This run uses the IHP SG13G2 PDK with a modified .lib file. The gates' delay, capacitance and power values were changed, so the results differ from those of the original IHP SG13G2. The other PDK files (.lef, .gds, wire RC) are unchanged.

File: src/rtl/logic_unit_pkg.sv
// rtl/logic_unit_pkg.sv - opcode and FSM state encodings for the shared logic unit arbiter
package logic_unit_pkg;

  localparam logic [1:0] OP_XOR  = 2'b00;
  localparam logic [1:0] OP_NAND = 2'b01;
  localparam logic [1:0] OP_XNOR = 2'b10;
  localparam logic [1:0] OP_NOR  = 2'b11;

  typedef enum logic [1:0] {
    ST_IDLE = 2'b00,
    ST_EXEC = 2'b01,
    ST_RESP = 2'b10
  } state_t;

endpackage

File: src/rtl/logic_unit_arbiter_if.sv
// rtl/logic_unit_arbiter_if.sv - requester/response bundle between issue ports and the arbiter
interface logic_unit_arbiter_if #(
  parameter int NUM_REQ = 4,
  parameter int DATA_W  = 8
);
  localparam int ID_W = (NUM_REQ > 1) ? $clog2(NUM_REQ) : 1;

  logic [NUM_REQ-1:0]        req_valid;
  logic [NUM_REQ-1:0]        req_ready;
  logic [2*NUM_REQ-1:0]      req_op;
  logic [DATA_W*NUM_REQ-1:0] req_a;
  logic [DATA_W*NUM_REQ-1:0] req_b;
  logic                      rsp_valid;
  logic                      rsp_ready;
  logic [DATA_W-1:0]         rsp_data;
  logic [ID_W-1:0]           rsp_id;
  logic                      busy;

  modport master (
    output req_valid, req_op, req_a, req_b, rsp_ready,
    input  req_ready, rsp_valid, rsp_data, rsp_id, busy
  );

  modport slave (
    input  req_valid, req_op, req_a, req_b, rsp_ready,
    output req_ready, rsp_valid, rsp_data, rsp_id, busy
  );

endinterface

File: src/rtl/NAND_8.sv
// rtl/NAND_8.sv - bitwise NAND slice
module NAND_8 #(
  parameter int W = 8
) (
  input  logic [W-1:0] a,
  input  logic [W-1:0] b,
  output logic [W-1:0] y
);
  assign y = ~(a & b);
endmodule

File: src/rtl/NOR_8.sv
// rtl/NOR_8.sv - bitwise NOR slice
module NOR_8 #(
  parameter int W = 8
) (
  input  logic [W-1:0] a,
  input  logic [W-1:0] b,
  output logic [W-1:0] y
);
  assign y = ~(a | b);
endmodule

File: src/rtl/XNOR_8.sv
// rtl/XNOR_8.sv - bitwise XNOR slice
module XNOR_8 #(
  parameter int W = 8
) (
  input  logic [W-1:0] a,
  input  logic [W-1:0] b,
  output logic [W-1:0] y
);
  assign y = ~(a ^ b);
endmodule

File: src/rtl/XOR_8.sv
// rtl/XOR_8.sv - bitwise XOR slice
module XOR_8 #(
  parameter int W = 8
) (
  input  logic [W-1:0] a,
  input  logic [W-1:0] b,
  output logic [W-1:0] y
);
  assign y = a ^ b;
endmodule

File: src/rtl/logic_unit_8.sv
// rtl/logic_unit_8.sv - combinational bitwise logic unit, all four gates evaluated and muxed on op
module logic_unit_8
  import logic_unit_pkg::*;
#(
  parameter int W = 8
) (
  input  logic [1:0]   op,
  input  logic [W-1:0] a,
  input  logic [W-1:0] b,
  output logic [W-1:0] y
);
  logic [W-1:0] yXor, yNand, yXnor, yNor;

  XOR_8  #(.W(W)) uXor  (.a(a), .b(b), .y(yXor));
  NAND_8 #(.W(W)) uNand (.a(a), .b(b), .y(yNand));
  XNOR_8 #(.W(W)) uXnor (.a(a), .b(b), .y(yXnor));
  NOR_8  #(.W(W)) uNor  (.a(a), .b(b), .y(yNor));

  always_comb begin
    y = yXor;
    case (op)
      OP_XOR:  y = yXor;
      OP_NAND: y = yNand;
      OP_XNOR: y = yXnor;
      OP_NOR:  y = yNor;
      default: y = yXor;
    endcase
  end
endmodule

File: src/rtl/logic_unit_arbiter.sv
// rtl/logic_unit_arbiter.sv - round-robin share of one bitwise logic unit between NUM_REQ requesters
module logic_unit_arbiter
  import logic_unit_pkg::*;
#(
  parameter int NUM_REQ = 4,
  parameter int DATA_W  = 8
) (
  input logic               clk,
  input logic               rst_n,
  logic_unit_arbiter_if.slave bus
);
  localparam int ID_W = (NUM_REQ > 1) ? $clog2(NUM_REQ) : 1;

  state_t               state, nextState;
  logic [ID_W-1:0]      lastGrant, grantId, capId, rspId;
  logic [1:0]           capOp, selOp;
  logic [DATA_W-1:0]    capA, capB, selA, selB, luResult, rspData;
  logic [NUM_REQ-1:0]   readyVec;
  logic                 anyValid;

  // First valid index after last, wrapping; candidate sum stays below 2*NUM_REQ so one subtract suffices.
  function automatic logic [ID_W-1:0] pickNext(input logic [NUM_REQ-1:0] valid,
                                               input logic [ID_W-1:0]    last);
    logic [ID_W:0]   cand;
    logic [ID_W-1:0] win;
    logic            found;
    win   = '0;
    found = 1'b0;
    for (int i = 1; i <= NUM_REQ; i++) begin
      cand = {1'b0, last} + (ID_W+1)'(i);
      if (cand >= (ID_W+1)'(NUM_REQ)) cand = cand - (ID_W+1)'(NUM_REQ);
      if (!found && valid[cand[ID_W-1:0]]) begin
        win   = cand[ID_W-1:0];
        found = 1'b1;
      end
    end
    return win;
  endfunction

  assign anyValid = |bus.req_valid;

  always_comb begin
    grantId = pickNext(bus.req_valid, lastGrant);
    selOp   = '0;
    selA    = '0;
    selB    = '0;
    for (int i = 0; i < NUM_REQ; i++) begin
      if (grantId == ID_W'(i)) begin
        selOp = bus.req_op[2*i +: 2];
        selA  = bus.req_a[DATA_W*i +: DATA_W];
        selB  = bus.req_b[DATA_W*i +: DATA_W];
      end
    end
  end

  always_comb begin
    nextState = state;
    readyVec  = '0;
    case (state)
      ST_IDLE: begin
        if (anyValid) begin
          readyVec[grantId] = 1'b1;
          nextState         = ST_EXEC;
        end
      end
      ST_EXEC: nextState = ST_RESP;
      ST_RESP: if (bus.rsp_ready) nextState = ST_IDLE;
      default: nextState = ST_IDLE;
    endcase
  end

  always_ff @(posedge clk or negedge rst_n) begin
    if (!rst_n) state <= ST_IDLE;
    else        state <= nextState;
  end

  always_ff @(posedge clk or negedge rst_n) begin
    if (!rst_n) begin
      lastGrant <= ID_W'(NUM_REQ-1);
      capId     <= '0;
      capOp     <= '0;
      capA      <= '0;
      capB      <= '0;
      rspData   <= '0;
      rspId     <= '0;
    end else begin
      if (state == ST_IDLE && anyValid) begin
        capId     <= grantId;
        capOp     <= selOp;
        capA      <= selA;
        capB      <= selB;
        lastGrant <= grantId;
      end
      if (state == ST_EXEC) begin
        rspData <= luResult;
        rspId   <= capId;
      end
    end
  end

  logic_unit_8 #(.W(DATA_W)) uLogicUnit (
    .op (capOp),
    .a  (capA),
    .b  (capB),
    .y  (luResult)
  );

  // rsp_valid decodes from state so it drops together with the async reset.
  assign bus.req_ready = readyVec;
  assign bus.rsp_valid = (state == ST_RESP);
  assign bus.rsp_data  = rspData;
  assign bus.rsp_id    = rspId;
  assign bus.busy      = (state != ST_IDLE);

endmodule

File: src/flat_wrapper.sv
// flat-port wrapper written by rule: the top's interface ports become plain ports
module logic_unit_arbiter_flat import logic_unit_pkg::*;
#(
  parameter int NUM_REQ = 4,
  parameter int DATA_W  = 8
)
  (clk, rst_n, bus_req_valid, bus_req_op, bus_req_a, bus_req_b, bus_rsp_ready, bus_req_ready, bus_rsp_valid, bus_rsp_data, bus_rsp_id, bus_busy);
  logic_unit_arbiter_if #(.NUM_REQ(NUM_REQ), .DATA_W(DATA_W)) bus_i ();
  input logic clk;
  input logic rst_n;
  input wire logic [$bits(bus_i.req_valid)-1:0] bus_req_valid;
  input wire logic [$bits(bus_i.req_op)-1:0] bus_req_op;
  input wire logic [$bits(bus_i.req_a)-1:0] bus_req_a;
  input wire logic [$bits(bus_i.req_b)-1:0] bus_req_b;
  input wire logic [$bits(bus_i.rsp_ready)-1:0] bus_rsp_ready;
  output wire logic [$bits(bus_i.req_ready)-1:0] bus_req_ready;
  output wire logic [$bits(bus_i.rsp_valid)-1:0] bus_rsp_valid;
  output wire logic [$bits(bus_i.rsp_data)-1:0] bus_rsp_data;
  output wire logic [$bits(bus_i.rsp_id)-1:0] bus_rsp_id;
  output wire logic [$bits(bus_i.busy)-1:0] bus_busy;
  assign bus_i.req_valid = bus_req_valid;
  assign bus_i.req_op = bus_req_op;
  assign bus_i.req_a = bus_req_a;
  assign bus_i.req_b = bus_req_b;
  assign bus_i.rsp_ready = bus_rsp_ready;
  assign bus_req_ready = bus_i.req_ready;
  assign bus_rsp_valid = bus_i.rsp_valid;
  assign bus_rsp_data = bus_i.rsp_data;
  assign bus_rsp_id = bus_i.rsp_id;
  assign bus_busy = bus_i.busy;
  logic_unit_arbiter #(.NUM_REQ(NUM_REQ), .DATA_W(DATA_W)) u_core (.clk(clk), .rst_n(rst_n), .bus(bus_i));
endmodule
File: config.mk
export PLATFORM = ihp-sg13g2
export DESIGN_NAME = logic_unit_arbiter_flat
export DESIGN_NICKNAME = d
export VERILOG_FILES = /design/src/rtl/logic_unit_pkg.sv /design/src/rtl/logic_unit_arbiter_if.sv /design/src/rtl/NAND_8.sv /design/src/rtl/NOR_8.sv /design/src/rtl/XNOR_8.sv /design/src/rtl/XOR_8.sv /design/src/rtl/logic_unit_8.sv /design/src/rtl/logic_unit_arbiter.sv /design/src/flat_wrapper.sv
export SDC_FILE = /design/constraint.sdc
export NUM_CORES = 1
export LEC_CHECK = 0
export ABC_AREA = 1
export CORE_AREA = 18 18 128 131
export CTS_CLUSTER_SIZE = 6
export DETAILED_ROUTE_END_ITERATION = 7
export DIE_AREA = 0 0 146 149
export DONT_BUFFER_PORTS = 1
export LIB_FILES = /design/modified/sg13g2_stdcell_typ_1p20V_25C.lib
export PLACE_DENSITY_LB_ADDON = 0.3
export SETUP_SLACK_MARGIN = 0.3
export SLEW_MARGIN = 20
export SYNTH_ARGS = -nofsm -noshare
export SYNTH_HDL_FRONTEND = slang
export SYNTH_SLANG_ARGS = --single-unit
File: constraint.sdc
create_clock -name clk -period 1.5 [get_ports clk]
set_input_delay 0.075 -clock clk [delete_from_list [all_inputs] [get_ports clk]]
set_output_delay 0.075 -clock clk [all_outputs]
set_load 0.03 [all_outputs]
File: ihp-sg13g2_excerpts/config.mk
# Some lines of ihp-sg13g2/config.mk
# A value set with ?= is a default, which the design's own settings replace.
export DONT_USE_CELLS += \
sg13g2_lgcp_1 \
sg13g2_sighold \
sg13g2_slgcp_1 \
sg13g2_dfrbp_2
export IO_PLACER_V ?= Metal2
export IO_PLACER_H ?= Metal3
export MIN_ROUTING_LAYER    ?= Metal2
export MAX_ROUTING_LAYER    ?= Metal5
File: ihp-sg13g2_excerpts/tech.lef
# Some lines of ihp-sg13g2/lef/sg13g2_tech.lef
LAYER Metal1
  TYPE ROUTING ;
  DIRECTION HORIZONTAL ;
  PITCH 0.42 ;
  WIDTH 0.16 ;
END Metal1
LAYER Metal2
  TYPE ROUTING ;
  DIRECTION VERTICAL ;
  PITCH 0.48 ;
  WIDTH 0.20 ;
END Metal2
LAYER Metal3
  TYPE ROUTING ;
  DIRECTION HORIZONTAL ;
  PITCH 0.42 ;
  WIDTH 0.20 ;
END Metal3
LAYER Metal4
  TYPE ROUTING ;
  DIRECTION VERTICAL ;
  PITCH 0.48 ;
  WIDTH 0.20 ;
END Metal4
LAYER Metal5
  TYPE ROUTING ;
  DIRECTION HORIZONTAL ;
  PITCH 0.42 ;
  WIDTH 0.20 ;
END Metal5
# Some lines of ihp-sg13g2/lef/sg13g2_stdcell.lef
SITE CoreSite
  CLASS CORE ;
  SIZE 0.48 BY 3.78 ;
END CoreSite
File: ihp-sg13g2_excerpts/setRC.tcl
# Some lines of ihp-sg13g2/setRC.tcl
# Resistance in kohm and capacitance in pF, per um of wire. Final timing uses extracted values instead.
set_layer_rc -layer Metal2 -resistance 2.53519E-03 -capacitance 1.69121E-04
set_layer_rc -layer Metal3 -resistance 1.54329E-03 -capacitance 1.82832E-04
set_layer_rc -layer Metal4 -resistance 6.31424E-04 -capacitance 1.66454E-04
set_layer_rc -layer Metal5 -resistance 6.84051E-04 -capacitance 8.57431E-05
set_wire_rc -signal -resistance 2.07259E-03 -capacitance 1.73072E-04
set_wire_rc -clock -resistance 2.48603E-03 -capacitance 1.44812E-04
File: ihp-sg13g2_excerpts/modified/cells.lib
/* Modified .lib (not the original IHP SG13G2 values) */
/* An excerpt, not the whole library; the values are the modified ones that the flow read. It holds,
   for a selection of cell families, the type with the most total area after synthesis (run 1). It
   also covers part of the worst setup path after synthesis (run 1). Some of that path's arcs have
   their delay table, with only the index points near the path's slews and loads. The other tables
   are samples, cut to their first index points. Everything else is left out. */
/* /design/modified/sg13g2_stdcell_typ_1p20V_25C.lib (modified) */
library (sg13g2_stdcell_typ_1p20V_25C) {
  delay_model : table_lookup;
  capacitive_load_unit (1,pf);
  leakage_power_unit : "1pW";
  time_unit : "1ns";
  voltage_unit : "1V";
  nom_voltage : 1.2;
  power_lut_template (POWER_7x7ds1) {
    variable_1 : input_transition_time;
    variable_2 : total_output_net_capacitance;
  }
  lu_table_template (TIMING_DELAY_7x7ds1) {
    variable_1 : input_net_transition;
    variable_2 : total_output_net_capacitance;
  }
  power_lut_template (passive_POWER_7x1ds1) {
    variable_1 : input_transition_time;
  }
  cell (sg13g2_a21oi_2) {
    area : 14.5152;
    cell_leakage_power : 141.947;
    pin (Y) {
      direction : "output";
      function : "!((A1*A2)+B1)";
      timing () {
        related_pin : "A1";
        timing_sense : negative_unate;
        timing_type : combinational;
        cell_fall (TIMING_DELAY_7x7ds1) {
          index_1 ("0.0186, 0.0966");
          index_2 ("0.001, 0.0468");
          values ( \
            "0.0324851, 0.120266", \
            "0.0573515, 0.158094" \
          );
        }
      }
    }
    pin (A1) {
      direction : "input";
      capacitance : 0.00482482;
    }
    pin (A2) {
      direction : "input";
      capacitance : 0.00504663;
    }
    pin (B1) {
      direction : "input";
      capacitance : 0.00468129;
    }
  }
  cell (sg13g2_buf_2) {
    area : 9.072;
    pin (X) {
      direction : "output";
      function : "A";
      timing () {
        related_pin : "A";
        timing_sense : positive_unate;
        timing_type : combinational;
        cell_rise (TIMING_DELAY_7x7ds1) {
          index_1 ("0.0186, 0.0966");
          index_2 ("0.001, 0.0468");
          values ( \
            "0.0499008, 0.11232", \
            "0.0832225, 0.146603" \
          );
        }
      }
    }
    pin (A) {
      direction : "input";
      capacitance : 0.00220018;
    }
  }
  cell (sg13g2_buf_8) {
    area : 23.5872;
    cell_leakage_power : 699.617;
    pin (X) {
      direction : "output";
      function : "A";
    }
    pin (A) {
      direction : "input";
      capacitance : 0.00719526;
    }
  }
  cell (sg13g2_dfrbpq_1) {
    area : 48.9888;
    cell_leakage_power : 602.409;
    pin (Q) {
      direction : "output";
      function : "IQ";
      timing () {
        related_pin : "CLK";
        timing_sense : non_unate;
        timing_type : rising_edge;
        cell_rise (TIMING_DELAY_7x7ds1) {
          index_1 ("0.0186, 0.0966");
          index_2 ("0.001, 0.0234");
          values ( \
            "0.140681, 0.1994", \
            "0.174495, 0.233732" \
          );
        }
      }
    }
    pin (CLK) {
      direction : "input";
      capacitance : 0.00207726;
      internal_power () {
        rise_power (passive_POWER_7x1ds1) {
          index_1 ("0.0186, 0.0966, 0.174");
          values ( \
            "0.0101631, 0.00980766, 0.00983195" \
          );
        }
      }
    }
    pin (D) {
      direction : "input";
      capacitance : 0.00106471;
    }
    pin (RESET_B) {
      direction : "input";
      capacitance : 0.00381499;
    }
    ff (IQ,IQN) {
      clear : "RESET_B'";
      clocked_on : "CLK";
      next_state : "D";
    }
  }
  cell (sg13g2_inv_1) {
    area : 5.4432;
    cell_leakage_power : 81.2741;
    pin (Y) {
      direction : "output";
      function : "!(A)";
      timing () {
        related_pin : "A";
        timing_sense : negative_unate;
        timing_type : combinational;
        cell_rise (TIMING_DELAY_7x7ds1) {
          index_1 ("0.0186, 0.0966");
          index_2 ("0.001, 0.0234");
          values ( \
            "0.0236494, 0.0976314", \
            "0.0458084, 0.146486" \
          );
        }
      }
      internal_power () {
        related_pin : "A";
        rise_power (POWER_7x7ds1) {
          index_1 ("0.0186, 0.0966, 0.174");
          index_2 ("0.001, 0.0234");
          values ( \
            "0.00107804, 0.0013863", \
            "0.00107772, 0.0012147", \
            "0.00120799, 0.00117516" \
          );
        }
      }
    }
    pin (A) {
      direction : "input";
      capacitance : 0.00197854;
    }
  }
  cell (sg13g2_inv_2) {
    area : 7.2576;
    pin (Y) {
      direction : "output";
      function : "!(A)";
      timing () {
        related_pin : "A";
        timing_sense : negative_unate;
        timing_type : combinational;
        cell_fall (TIMING_DELAY_7x7ds1) {
          index_1 ("0.0186, 0.0966, 0.174");
          index_2 ("0.001, 0.0468");
          values ( \
            "0.0198982, 0.0824169", \
            "0.0393508, 0.134836", \
            "0.0494065, 0.173868" \
          );
        }
      }
    }
    pin (A) {
      direction : "input";
      capacitance : 0.00391567;
    }
  }
  cell (sg13g2_mux2_1) {
    area : 18.144;
    cell_leakage_power : 201.998;
    pin (X) {
      direction : "output";
      function : "(!S*A0)+(S*A1)";
      timing () {
        related_pin : "A0";
        timing_sense : positive_unate;
        timing_type : combinational;
        cell_rise (TIMING_DELAY_7x7ds1) {
          index_1 ("0.0186, 0.0966");
          index_2 ("0.001, 0.0234");
          values ( \
            "0.074652, 0.141382", \
            "0.108209, 0.175254" \
          );
        }
      }
    }
    pin (A0) {
      direction : "input";
      capacitance : 0.00272494;
    }
    pin (A1) {
      direction : "input";
      capacitance : 0.00282692;
    }
    pin (S) {
      direction : "input";
      capacitance : 0.0049493;
    }
  }
  cell (sg13g2_nand2_1) {
    area : 7.2576;
    cell_leakage_power : 77.9958;
    pin (Y) {
      direction : "output";
      function : "!(A*B)";
      internal_power () {
        related_pin : "B";
        rise_power (POWER_7x7ds1) {
          index_1 ("0.0186, 0.0966, 0.174");
          index_2 ("0.001, 0.0234, 0.039");
          values ( \
            "0.00216751, 0.00233145, 0.00230402", \
            "0.001998, 0.00218019, 0.00218596", \
            "0.00212727, 0.00211166, 0.0021529" \
          );
        }
      }
    }
    pin (A) {
      direction : "input";
      capacitance : 0.00196243;
    }
    pin (B) {
      direction : "input";
      capacitance : 0.00202512;
    }
  }
  cell (sg13g2_nand3_1) {
    area : 9.072;
    pin (Y) {
      direction : "output";
      function : "!(A*B*C)";
      timing () {
        related_pin : "A";
        timing_sense : negative_unate;
        timing_type : combinational;
        cell_fall (TIMING_DELAY_7x7ds1) {
          index_1 ("0.0186, 0.0966, 0.174");
          index_2 ("0.001, 0.0234");
          values ( \
            "0.0408545, 0.167626", \
            "0.0645612, 0.201885", \
            "0.0796389, 0.234666" \
          );
        }
      }
    }
    pin (A) {
      direction : "input";
      capacitance : 0.00195824;
    }
    pin (B) {
      direction : "input";
      capacitance : 0.00204645;
    }
    pin (C) {
      direction : "input";
      capacitance : 0.00202584;
    }
  }
  cell (sg13g2_nor2_1) {
    area : 7.2576;
    cell_leakage_power : 92.8743;
    pin (Y) {
      direction : "output";
      function : "!(A+B)";
      timing () {
        related_pin : "A";
        timing_sense : negative_unate;
        timing_type : combinational;
        cell_rise (TIMING_DELAY_7x7ds1) {
          index_1 ("0.0186, 0.0966");
          index_2 ("0.001, 0.0234, 0.039");
          values ( \
            "0.0583076, 0.240355, 0.365147", \
            "0.0911987, 0.283616, 0.408828" \
          );
        }
      }
    }
    pin (A) {
      direction : "input";
      capacitance : 0.00307109;
    }
    pin (B) {
      direction : "input";
      capacitance : 0.00294825;
    }
  }
  cell (sg13g2_o21ai_1) {
    area : 9.072;
    cell_leakage_power : 119.042;
    pin (Y) {
      direction : "output";
      function : "!((A1+A2)*B1)";
      timing () {
        related_pin : "A1";
        timing_sense : negative_unate;
        timing_type : combinational;
        cell_rise (TIMING_DELAY_7x7ds1) {
          index_1 ("0.0186, 0.0966");
          index_2 ("0.001, 0.0234");
          values ( \
            "0.0949149, 0.31755", \
            "0.135395, 0.363565" \
          );
        }
      }
    }
    pin (A1) {
      direction : "input";
      capacitance : 0.00232637;
    }
    pin (A2) {
      direction : "input";
      capacitance : 0.00230501;
    }
    pin (B1) {
      direction : "input";
      capacitance : 0.00221464;
    }
  }
  cell (sg13g2_xnor2_1) {
    area : 14.5152;
    cell_leakage_power : 188.924;
    pin (Y) {
      direction : "output";
      function : "!(A^B)";
      timing () {
        related_pin : "A";
        timing_sense : non_unate;
        timing_type : combinational;
        cell_rise (TIMING_DELAY_7x7ds1) {
          index_1 ("0.0186, 0.0966");
          index_2 ("0.001, 0.0234, 0.039");
          values ( \
            "0.0761545, 0.260981, 0.386886", \
            "0.114713, 0.306016, 0.432431" \
          );
        }
      }
    }
    pin (A) {
      direction : "input";
      capacitance : 0.004385;
    }
    pin (B) {
      direction : "input";
      capacitance : 0.00396888;
    }
  }
}
The following results are with the modified .lib, not the original.
## Use of the excerpt's cells after synthesis (run 1)

Instances and area:

| cell type | count | area (µm²) |
|---|---|---|
| dfrbpq_1 | 34 | 1665.6 |
| nand2_1 | 106 | 769.3 |
| nand3_1 | 72 | 653.2 |
| inv_1 | 50 | 272.2 |
| buf_8 | 7 | 165.1 |
| mux2_1 | 9 | 163.3 |
| o21ai_1 | 18 | 163.3 |
| nor2_1 | 16 | 116.1 |
| xnor2_1 | 8 | 116.1 |
| a21oi_2 | 7 | 101.6 |
| inv_2 | 10 | 72.6 |
| buf_2 | 5 | 45.4 |
| other types (9) | 41 | 430.0 |
| total | 383 | 4733.8 |

## Cell delays on the worst setup path before layout (run 1)

Ideal clock, no wire load.

- Path type: register to register
- Clock arrival at the launching flip-flop: 0.0000 ns

Arcs:

| cell type | pins | edges | slew at the input (ns) | fanout | load (pF) | arc delay (ns) |
|---|---|---|---|---|---|---|
| dfrbpq_1 | CLK -> Q | rise -> rise | 0.0000 | 2 | 0.0152 | 0.1698 |
| buf_8 | A -> X | rise -> rise | 0.0645 | 10 | 0.0246 | 0.0778 |
| nand2_2 | A -> Y | rise -> fall | 0.0247 | 1 | 0.0037 | 0.0330 |
| nand2_2 | B -> Y | fall -> rise | 0.0235 | 1 | 0.0039 | 0.0282 |
| nand2_2 | A -> Y | rise -> fall | 0.0206 | 2 | 0.0057 | 0.0359 |
| nand2_2 | B -> Y | fall -> rise | 0.0305 | 2 | 0.0070 | 0.0347 |
| inv_2 | A -> Y | rise -> fall | 0.0289 | 3 | 0.0058 | 0.0296 |
| nand4_1 | A -> Y | fall -> rise | 0.0196 | 1 | 0.0022 | 0.0289 |
| buf_2 | A -> X | rise -> rise | 0.0311 | 7 | 0.0147 | 0.0740 |
| nand3_1 | A -> Y | rise -> fall | 0.0374 | 1 | 0.0071 | 0.0816 |
| buf_8 | A -> X | fall -> fall | 0.0787 | 5 | 0.0291 | 0.0905 |
| buf_8 | A -> X | fall -> fall | 0.0252 | 10 | 0.0299 | 0.0680 |
| buf_8 | A -> X | fall -> fall | 0.0240 | 10 | 0.0194 | 0.0641 |
| nand3_1 | A -> Y | fall -> rise | 0.0205 | 1 | 0.0021 | 0.0273 |
| nand3_1 | C -> Y | rise -> fall | 0.0343 | 1 | 0.0019 | 0.0633 |
| inv_1 | A -> Y | fall -> rise | 0.0403 | 1 | 0.0048 | 0.0436 |
| a21oi_2 | A1 -> Y | rise -> fall | 0.0366 | 1 | 0.0011 | 0.0384 |

- Arrival time: 0.9887 ns
- Data required time: 1.3906 ns
- Setup slack: 0.4020 ns

The following results are with the modified .lib, not the original.
==> results of run 1 <==
## per-layer routing
metal,vias to the layer above,wire length [um]
Metal5,-,0
Metal4,0,255
Metal3,60,5080
Metal2,1165,6180
Metal1,1359,-
## state kept, by name, summed over array words and instances, names as in the netlist
signal / cells
u_core.bus.rsp_data: 8
u_core.bus.rsp_id: 2
u_core.capA: 8
u_core.capB: 8
u_core.capId: 2
u_core.capOp: 2
u_core.lastGrant: 2
u_core.state: 2
## what timing repair did
| action | 4_1_cts | 5_1_grt |
|---|---|---|
| hold buffers | 2 | 0 |
| endpoints found under the hold margin | 16 | 0 |
| setup endpoints to repair | 26 | 26 |
| pin swaps | 7 | 15 |
| resized for setup | 50 | 48 |
| setup buffers | 18 | 8 |
## cell usage after synthesis
master	number	area share, %
nand3_1	72	14
a21o_1	2	0.54
a21oi_2	7	2.1
buf_1	6	0.92
nand2_2	8	1.8
buf_4	3	0.92
inv_8	1	0.38
nor2_2	2	0.46
a21oi_1	9	1.7
o21ai_1	18	3.4
nand2_1	106	16
mux2_1	9	3.4
nand4_1	8	1.8
inv_2	10	1.5
nor2_1	16	2.5
inv_1	50	5.7
buf_8	7	3.5
dfrbpq_1	34	35
buf_2	5	0.96
inv_4	2	0.46
xnor2_1	8	2.5
## final timing paths
| kind | startpoint | to | slack (ns) |
|---|---|---|---|
| max | u_core.lastGrant[0] | u_core.capOp[0] | 0.16 |
| min | bus_rsp_ready | u_core.state[1] | 0.005 |
| max reg2reg | u_core.lastGrant[0] | u_core.capOp[0] | 0.16 |
| min reg2reg | u_core.capId[0] | u_core.capId[0] | 0.26 |
| max in group asynchronous | rst_n | u_core.bus.rsp_data[2] | 0.74 |
| min in group asynchronous | rst_n | u_core.capA[7] | 0.33 |
## area by class of cell
type | instances | area, um^2
fillers | 755 | 6390
multi-input cells | 265 | 2510
flip-flops and latches | 34 | 1670
repair buffers | 65 | 818
inverters | 63 | 425
clock buffers | 15 | 185
## logic make-up (layout without fill, tap and decap cells)
kind of cell	Yosys count	count (layout)
simple gates	212	212
buf+inv	84	143
mux	9	9
compound gates	36	36
xor+xnor	8	8
flops	34	34
## through the flow
step                      utilization [%]  std cells  cell area [um^2]
after CTS                            43.8        429              5260
after global routing                 46.7        442              5610
after floorplan                         -        383              4730
final                                46.7        442              5610
after global placement               39.0        394              4670
after detailed placement             39.0        394              4670
## worst max-delay path, cell delays in order, from the launching register on
cell and delay (ns):
dfrbpq_2 0.19, inv_4 0.05, buf_2 0.07, nand2_2 0.03, nand2_2 0.05, nand2_2 0.03, nand2_2 0.06, inv_4 0.04
nand3_1 0.07, nand2_2 0.03, nand2_2 0.11, buf_8 0.10, buf_8 0.06, nor2_2 0.08, buf_2 0.10, nand2_2 0.04
nand2_1 0.03, inv_1 0.04, a21oi_2 0.06
==> flow_summary.toml, run 1 <==
[status]
status = "finished, final reports clean"

[synth]
synth-compound-area-share_pct = 7.86
yosys.area_share.xor_xnor_pct = 2.45
ys_warn_count = 1
synthMuxAreaShare_pct = 3.45
synth_nets = 462
synthSimpleGateAreaFrac_pct = 36.6
avgSynthCellArea_um2 = 12.4
ys_seq_elements = 34
ys_seq_area_share_pct = 35.2
yosysUniqueCellTypes = 21
syn_area_um2 = 4730
postSynthCellCount = 383
synth_comb_area_leader = "simple AND/OR/NAND/NOR gates"

[clock_network]
root_buffer = "buf_4"
clk_latency_ns = 0.19
cts_tree = "built"
cts_sinks = 34
cts-buffers-inserted = 9
cts.clk_slew.worst_paths_ns = 0.03
max-clock-path-buffers = 2
h-tree-depth = 3

[timing]
period_share_pct = 89.7
max_freq_mhz = 744
drv_fanout = 0
min_period_ns = 1.34
worst_slack_ns = 0.155
grt_setup_unrepaired = "yes"
setup_viol_count_final = 0
skew_ns = 0.00397
slew_violations = 0
tightest_slew_ns = 0.251
fin_hold_ws_ns = 0.00465
slew-limit-headroom_pct = 90.0
hold_viol_final = 0
finalSetupTns_ns = 0

[grt]
grt.busiest_layer = "Metal2"
track_usage_pct = 6.77
grt_pass1_wl_mm = 16.1
antenna_found_initial = 0
grt_max_degree = 19
metal2_usage_pct = 16.8
use_metal4_pct = 0
metal3_usage_pct = 11.0
grt_pass1_vias = 2491
gr-total-overflow = 0

[detailed_routing]
wirelength_mm = 11.5
ant_nets = 0
first_pass_iters = 4
drtIter0Drc = 133
drt-vias-per-instance = 5.85
drc_errors = 0
vias = 2584
wire_per_inst_um = 26.1

[floorplan]
die_w_um = 146
initial_utilization_pct = 39.5
fp.dieH_um = 149
row_count = 29
die_area_um2 = 21800
tap-cell-count = 0
core_um2 = 12000
ios = 95

[place]
place_hpwl_mm = 8.80
preCtsSetupSlack_ns = 0.0419
gp_congestion = 0.563
io_buffers = 0

[setup_path]
path_max_fanout = 6
worstRegToRegCells = 18
startpoint_type = "flip-flop"
arrival_ns = 1.42
endpoint_kind = "flip-flop"
critical_path_class = "flip-flop to flip-flop"
required_ns = 1.57

[final_layout]
diodes = 0
final_common_cell = "nand2_1"
drive_gt1_share_pct = 27.4
syn2layout_area_growth_pct = 18.4
mostFrequentLayoutCells = "nand2_1, nand3_1, inv_1, nand2_2, buf_1"
nNetsFinal = 517

[flow_run]
maxCapViolations = 0

[hold_path]
hold_depth = 1
hold_class = "primary input to flip-flop"
Power of run 1 is left out: the tool's default activity adds up to more than one toggle a clock period on the data nets, which glitch-free logic cannot reach.
==> inputs of run 2 (changes only) <==
--- a/config.mk
+++ b/config.mk
@@ -13,2 +13,3 @@
 export DONT_BUFFER_PORTS = 1
+export GPL_TIMING_DRIVEN = 0
 export LIB_FILES = /design/modified/sg13g2_stdcell_typ_1p20V_25C.lib
--- a/constraint.sdc
+++ b/constraint.sdc
@@ -3,2 +3,2 @@
 set_output_delay 0.075 -clock clk [all_outputs]
-set_load 0.03 [all_outputs]
+set_load 0.05 [all_outputs]
The following results are with the modified .lib, not the original.
==> flow_summary.toml, run 2 (synthesized netlist as in run 1, its figures left out) <==
[clock_network]
clk_latency_ns = 0.19
cts_sinks = 34
root_buffer = "buf_4"
cts.clk_slew.worst_paths_ns = 0.04
h-tree-depth = 3
cts_tree = "built"
cts-buffers-inserted = 9
max-clock-path-buffers = 2

[place]
io_buffers = 0
postPlaceCellArea_um2 = 4880
gp_congestion = 0.569
place_hpwl_mm = 9.23

[timing]
drv_fanout = 0
slew-limit-headroom_pct = 89.8
slew_violations = 0
worst_slack_ns = -0.00257
grt_setup_unrepaired = "yes"
min_period_ns = 1.50
tightest_slew_ns = 0.256
setup_viol_count_final = 1
period_share_pct = 100
max_freq_mhz = 666
skew_ns = 0.00433
hold_viol_final = 0

[detailed_routing]
drc_errors = 0
drt-vias-per-instance = 5.74
ant_nets = 0
vias = 2677
drtIter0Drc = 193
first_pass_iters = 4
wire_per_inst_um = 26.5
wirelength_mm = 12.4

[final_layout]
drive_gt1_share_pct = 31.3
n_fill_cell = 703
nNetsFinal = 541
post-route-cell-area_um2 = 6140
syn2layout_area_growth_pct = 29.7
final_common_cell = "nand2_1"
fin_util_pct = 51.2
diodes = 0
mostFrequentLayoutCells = "nand2_1, nand3_1, buf_1, nand2_2, dfrbpq_1"

[setup_path]
crit_top_cell = "buf_16"
path_max_fanout = 8
startpoint_type = "flip-flop"
required_ns = 1.42
endpoint_kind = "output port"
critical_path_class = "flip-flop to output port"
max_stage_delay_ns = 0.18
arrival_ns = 1.43
r2r-end = "u_core.capB[1]"
cp_slowest_cell = "dfrbpq_2"
path_cells = "buf_8 > buf_16 > nand2_1 > nand2_1 > nand2_2 > nand2_2 > nor2_2 > nand2_2 > nand3_1 > buf_8 > buf_16 > buf_16 > buf_16 > buf_16 > nand3_1 > inv_4"
r2r_slack_ns = -0.003
worstRegToRegCells = 19
rr_startpoint = "u_core.lastGrant[0]"

[hold_path]
hold_class = "primary input to flip-flop"
min_to = "u_core.capA[7]"
hold_depth = 4
worstHoldStart = "bus_req_a[15]"

[grt]
gr-total-overflow = 0
grt_pass1_vias = 2731
antenna_found_initial = 0
grt_max_degree = 35
track_usage_pct = 7.58
grt_pass1_wl_mm = 18.2

[flow_run]
maxCapViolations = 0

[status]
violations = "negative setup slack"
status = "finished, violations left"

[floorplan]
fp.dieH_um = 149
ios = 95
die_area_um2 = 21800
die_w_um = 146
core_um2 = 12000
initial_utilization_pct = 39.5
tap-cell-count = 0
row_count = 29
[run 2: cell types whose count changed in the layout (fill, tap and decap cells not counted), moves of 2 or more]
cell     change
a21oi_1      -2
buf_16       +8
inv_8        +2
a21oi_2      +2
buf_1       +16
inv_2        +7
nand2_1      -8
inv_4        -2
inv_1        -7
nand2_2      +8
[run 2: how the worst max path moves through the flow]
stage,startpoint,endpoint,cells after the start
2_1_floorplan,u_core.lastGrant[0],bus_req_ready[0],16
3_3_place_gp,u_core.lastGrant[0],bus_req_ready[1],13
3_5_place_dp,u_core.lastGrant[0],u_core.capB[1],19
4_1_cts,u_core.lastGrant[0],bus_req_ready[3],17
5_1_grt,u_core.lastGrant[0],bus_req_ready[3],17
6_report,u_core.lastGrant[0],bus_req_ready[3],16
[run 2: critical path: cells and delay by family, from the launching register on]
family | cells | cell delay, ns
buf+inv | 8 | 0.54
flops | 1 | 0.18
simple gates | 8 | 0.52
[run 2: area by class of cell]
type / count / area, um^2 / area share (%)
Clock buffer: 15 / 185 / 3.01
Sequential cell: 34 / 1670 / 27.2
Buffer: 21 / 359 / 5.85
Multi-Input combinational cell: 265 / 2550 / 41.6
Inverter: 63 / 452 / 7.36
Timing Repair Buffer: 68 / 924 / 15.0
[run 2: what timing repair did]
| item | 4_1_cts | 5_1_grt |
|---|---|---|
| hold endpoints to repair | 35 | 0 |
| setup endpoints to repair | 28 | 27 |
| setup buffers | 32 | 8 |
| pin swaps | 22 | 21 |
| hold buffers | 2 | 0 |
| gates resized for setup | 64 | 66 |
[run 2: layer usage]
layer	routed length (um)	global-route usage, %
Metal5	4	0
Metal4	484	0.350
Metal3	5290	11.7
Metal2	6580	19.4
[run 2: through the flow]
| step | TNS [ns] | setup WS (ns) | instances | hold WS, ns |
|---|---|---|---|---|
| 3_5_place_dp | -2.65 | -0.246 | 403 | 0.180 |
| 6_report | -0.00257 | -0.00257 | 466 | 0.0362 |
| 2_1_floorplan | 0 | 0.346 | 383 | 0.162 |
| 4_1_cts | 0 | 0.0364 | 452 | 0.0420 |
| 3_3_place_gp | 0 | 0.153 | 383 | 0.178 |
| 5_1_grt | -1.27 | -0.116 | 466 | 0.0251 |
Power of run 2 is left out for the same reason.
==> inputs of run 3 (changes only) <==
Settings changed: ABC_AREA 1 to 0.
The following results are with the modified .lib, not the original.
==> flow_summary.toml, run 3 <==
[status]
status = "finished, violations left"
violations = "negative setup slack"

[final_layout]
mostFrequentLayoutCells = "o21ai_1, buf_1, inv_1, dfrbpq_1, a21oi_1"
final_common_cell = "o21ai_1"
register_area_um2 = 1670
diodes = 0
syn2layout_area_growth_pct = 24.0
n_fill_cell = 737
multiInputGateArea_um2 = 2360
drive_gt1_share_pct = 19.3
post-route-cell-area_um2 = 5800
nNetsFinal = 490

[grt]
gr-total-overflow = 0
grt_max_degree = 35
grt_pass1_vias = 2728
grt_pass1_wl_mm = 19.6
track_usage_pct = 8.41
antenna_found_initial = 0

[power_and_ir_drop]
p_sw_mw = 1.88
finalPower_mw = 5.01
p_clk_share_pct = 8.2
power_density_nw_per_um2 = 865
p_int_mw = 3.13
leakage_nw = 446
switching_share_pct = 37.6
seqPwrFrac_pct = 41.8
ir_drop_uv = 10100
power_frac_comb_pct = 50.0

[synth]
ys_seq_elements = 34
synth_top_area_share_pct = 35.6
ys_warn_count = 1
synth_area_leader_cell = "dfrbpq_1"
yosysUniqueCellTypes = 28
ys_seq_area_share_pct = 35.6
ys.flop_type = "dfrbpq_1"
avgSynthCellArea_um2 = 14.0
yosysMostFrequentCell = "o21ai_1"
synthTopCellsByCount = "o21ai_1, inv_1, a21oi_1, dfrbpq_1, nand3_1"
syn_area_um2 = 4670
postSynthCellCount = 335
synth_nets = 414
synthTopCellsByArea = "dfrbpq_1, o21ai_1, a21oi_1, a22oi_1, buf_8"

[detailed_routing]
ant_nets = 0
route.metal3.wl_mm = 5.85
vias = 2828
metal2_length_mm = 6.90
drtIter0Drc = 245
first_pass_iters = 4
wl_metal4_um = 778
drt-vias-per-instance = 6.81
wirelength_mm = 13.5
drc_errors = 0
routed.top_layer = "Metal5"
wire_per_inst_um = 32.6

[floorplan]
tap-cell-count = 0
die_w_um = 146
initial_utilization_pct = 39.0
row_count = 29
ios = 95
die_area_um2 = 21800
core_um2 = 12000
fp.dieH_um = 149

[timing]
hold_viol_final = 0
grt_setup_unrepaired = "yes"
setup_viol_count_final = 1
worst_slack_ns = -0.137
period_share_pct = 109
slew-limit-headroom_pct = 73.5
finalSetupTns_ns = -0.137
drv_fanout = 0
skew_ns = 0.00383
min_period_ns = 1.64
slew_violations = 0
tightest_slew_ns = 0.663
max_freq_mhz = 611

[hold_path]
min_to = "u_core.state[1]"
worstHoldStart = "bus_rsp_ready"
hold_depth = 2
hold_class = "primary input to flip-flop"

[clock_network]
clk_latency_ns = 0.19
cts_tree = "built"
cts-buffers-inserted = 9
max-clock-path-buffers = 2
root_buffer = "buf_4"
cts_sinks = 34
cts.clk_slew.worst_paths_ns = 0.03
h-tree-depth = 3

[setup_path]
startpoint_type = "flip-flop"
rr_startpoint = "u_core.lastGrant[0]"
required_ns = 1.42
r2r-end = "u_core.capB[4]"
r2r_slack_ns = 0.02
critical_path_class = "flip-flop to output port"
arrival_ns = 1.56
endpoint_kind = "output port"
path_max_fanout = 4
worstRegToRegCells = 14

[place]
preCtsSetupSlack_ns = -0.418
place_hpwl_mm = 10.3
gp_congestion = 0.555
postPlaceCellArea_um2 = 4890
io_buffers = 0

[flow_run]
maxCapViolations = 0
## run 3: how the worst max path moves through the flow
stage / from / end / slack (ns) / cells after the start
finish: u_core.lastGrant[0] / bus_req_ready[0] / -0.14 / 12
global route: u_core.lastGrant[1] / bus_req_ready[0] / -0.23 / 8
CTS: u_core.lastGrant[0] / bus_req_ready[0] / -0.17 / 12
detailed placement: u_core.lastGrant[0] / bus_req_ready[0] / -0.42 / 12
global placement: u_core.lastGrant[0] / bus_req_ready[0] / 0.14 / 8
floorplan: u_core.lastGrant[0] / bus_req_ready[0] / 0.29 / 8
## run 3: cell type report
cell class | instances | share of cell area [%]
plain buffers | 28 | 8.51
clock buffers | 15 | 3.19
inverters | 43 | 4.13
multi-input cells | 230 | 40.7
flip-flops and latches | 34 | 28.8
repair buffers | 65 | 14.7
## run 3: timing repair
item                                   4_1_cts  5_1_grt
resized for setup                           39       30
hold buffers                                 1        0
setup endpoints to repair                   24       24
pin swaps                                   12       23
endpoints found under the hold margin       34        0
setup buffers                               24        7
## run 3: cells by family (layout without fill, tap and decap cells)
family	Yosys count	after routing	share of synthesized area (%)
flip-flops	34	34	35.6
buffers and inverters	71	151	14.8
multiplexers	3	3	1.20
AO/OA/AOI/OAI	126	126	27.2
AND/OR/NAND/NOR	101	101	21.1
## run 3: power by group through the flow
stage          Clock [mW]  Combinational [mW]  Sequential, mW
2_1_floorplan           0                1.42            2.04
3_3_place_gp            0                1.84            2.10
3_5_place_dp            0                1.98            2.11
4_1_cts             0.424                2.30            2.10
5_1_grt             0.460                2.77            2.14
6_report            0.413                2.50            2.10
## run 3: worst max-delay path, cell delays in order, from the launching register on
cell,delay [ns]
dfrbpq_1,0.17
buf_8,0.06
buf_16,0.05
and2_1,0.10
buf_4,0.09
buf_8,0.06
a22oi_1,0.07
buf_8,0.08
buf_16,0.06
buf_16,0.06
buf_16,0.06
and2_2,0.10
nor3_2,0.42
## run 3: per-layer routing
| metal | vias to the layer above | global-route usage [%] |
|---|---|---|
| Metal4 | 2 | 0 |
| Metal5 | - | 0 |
| Metal2 | 1290 | 22.1 |
| Metal1 | 1390 | - |
| Metal3 | 146 | 12.8 |
## run 3: through the flow
| stage | util [%] | hold slack (ns) | instances |
|---|---|---|---|
| after floorplan | - | 0.162 | 335 |
| after detailed placement | 40.8 | 0.177 | 363 |
| after CTS | 46.1 | 0.000685 | 403 |
| after global placement | 39.1 | 0.176 | 335 |
| after global routing | 48.3 | 0.00116 | 415 |
| final | 48.3 | 0.00838 | 415 |
(Power assumes the default switching activity.)
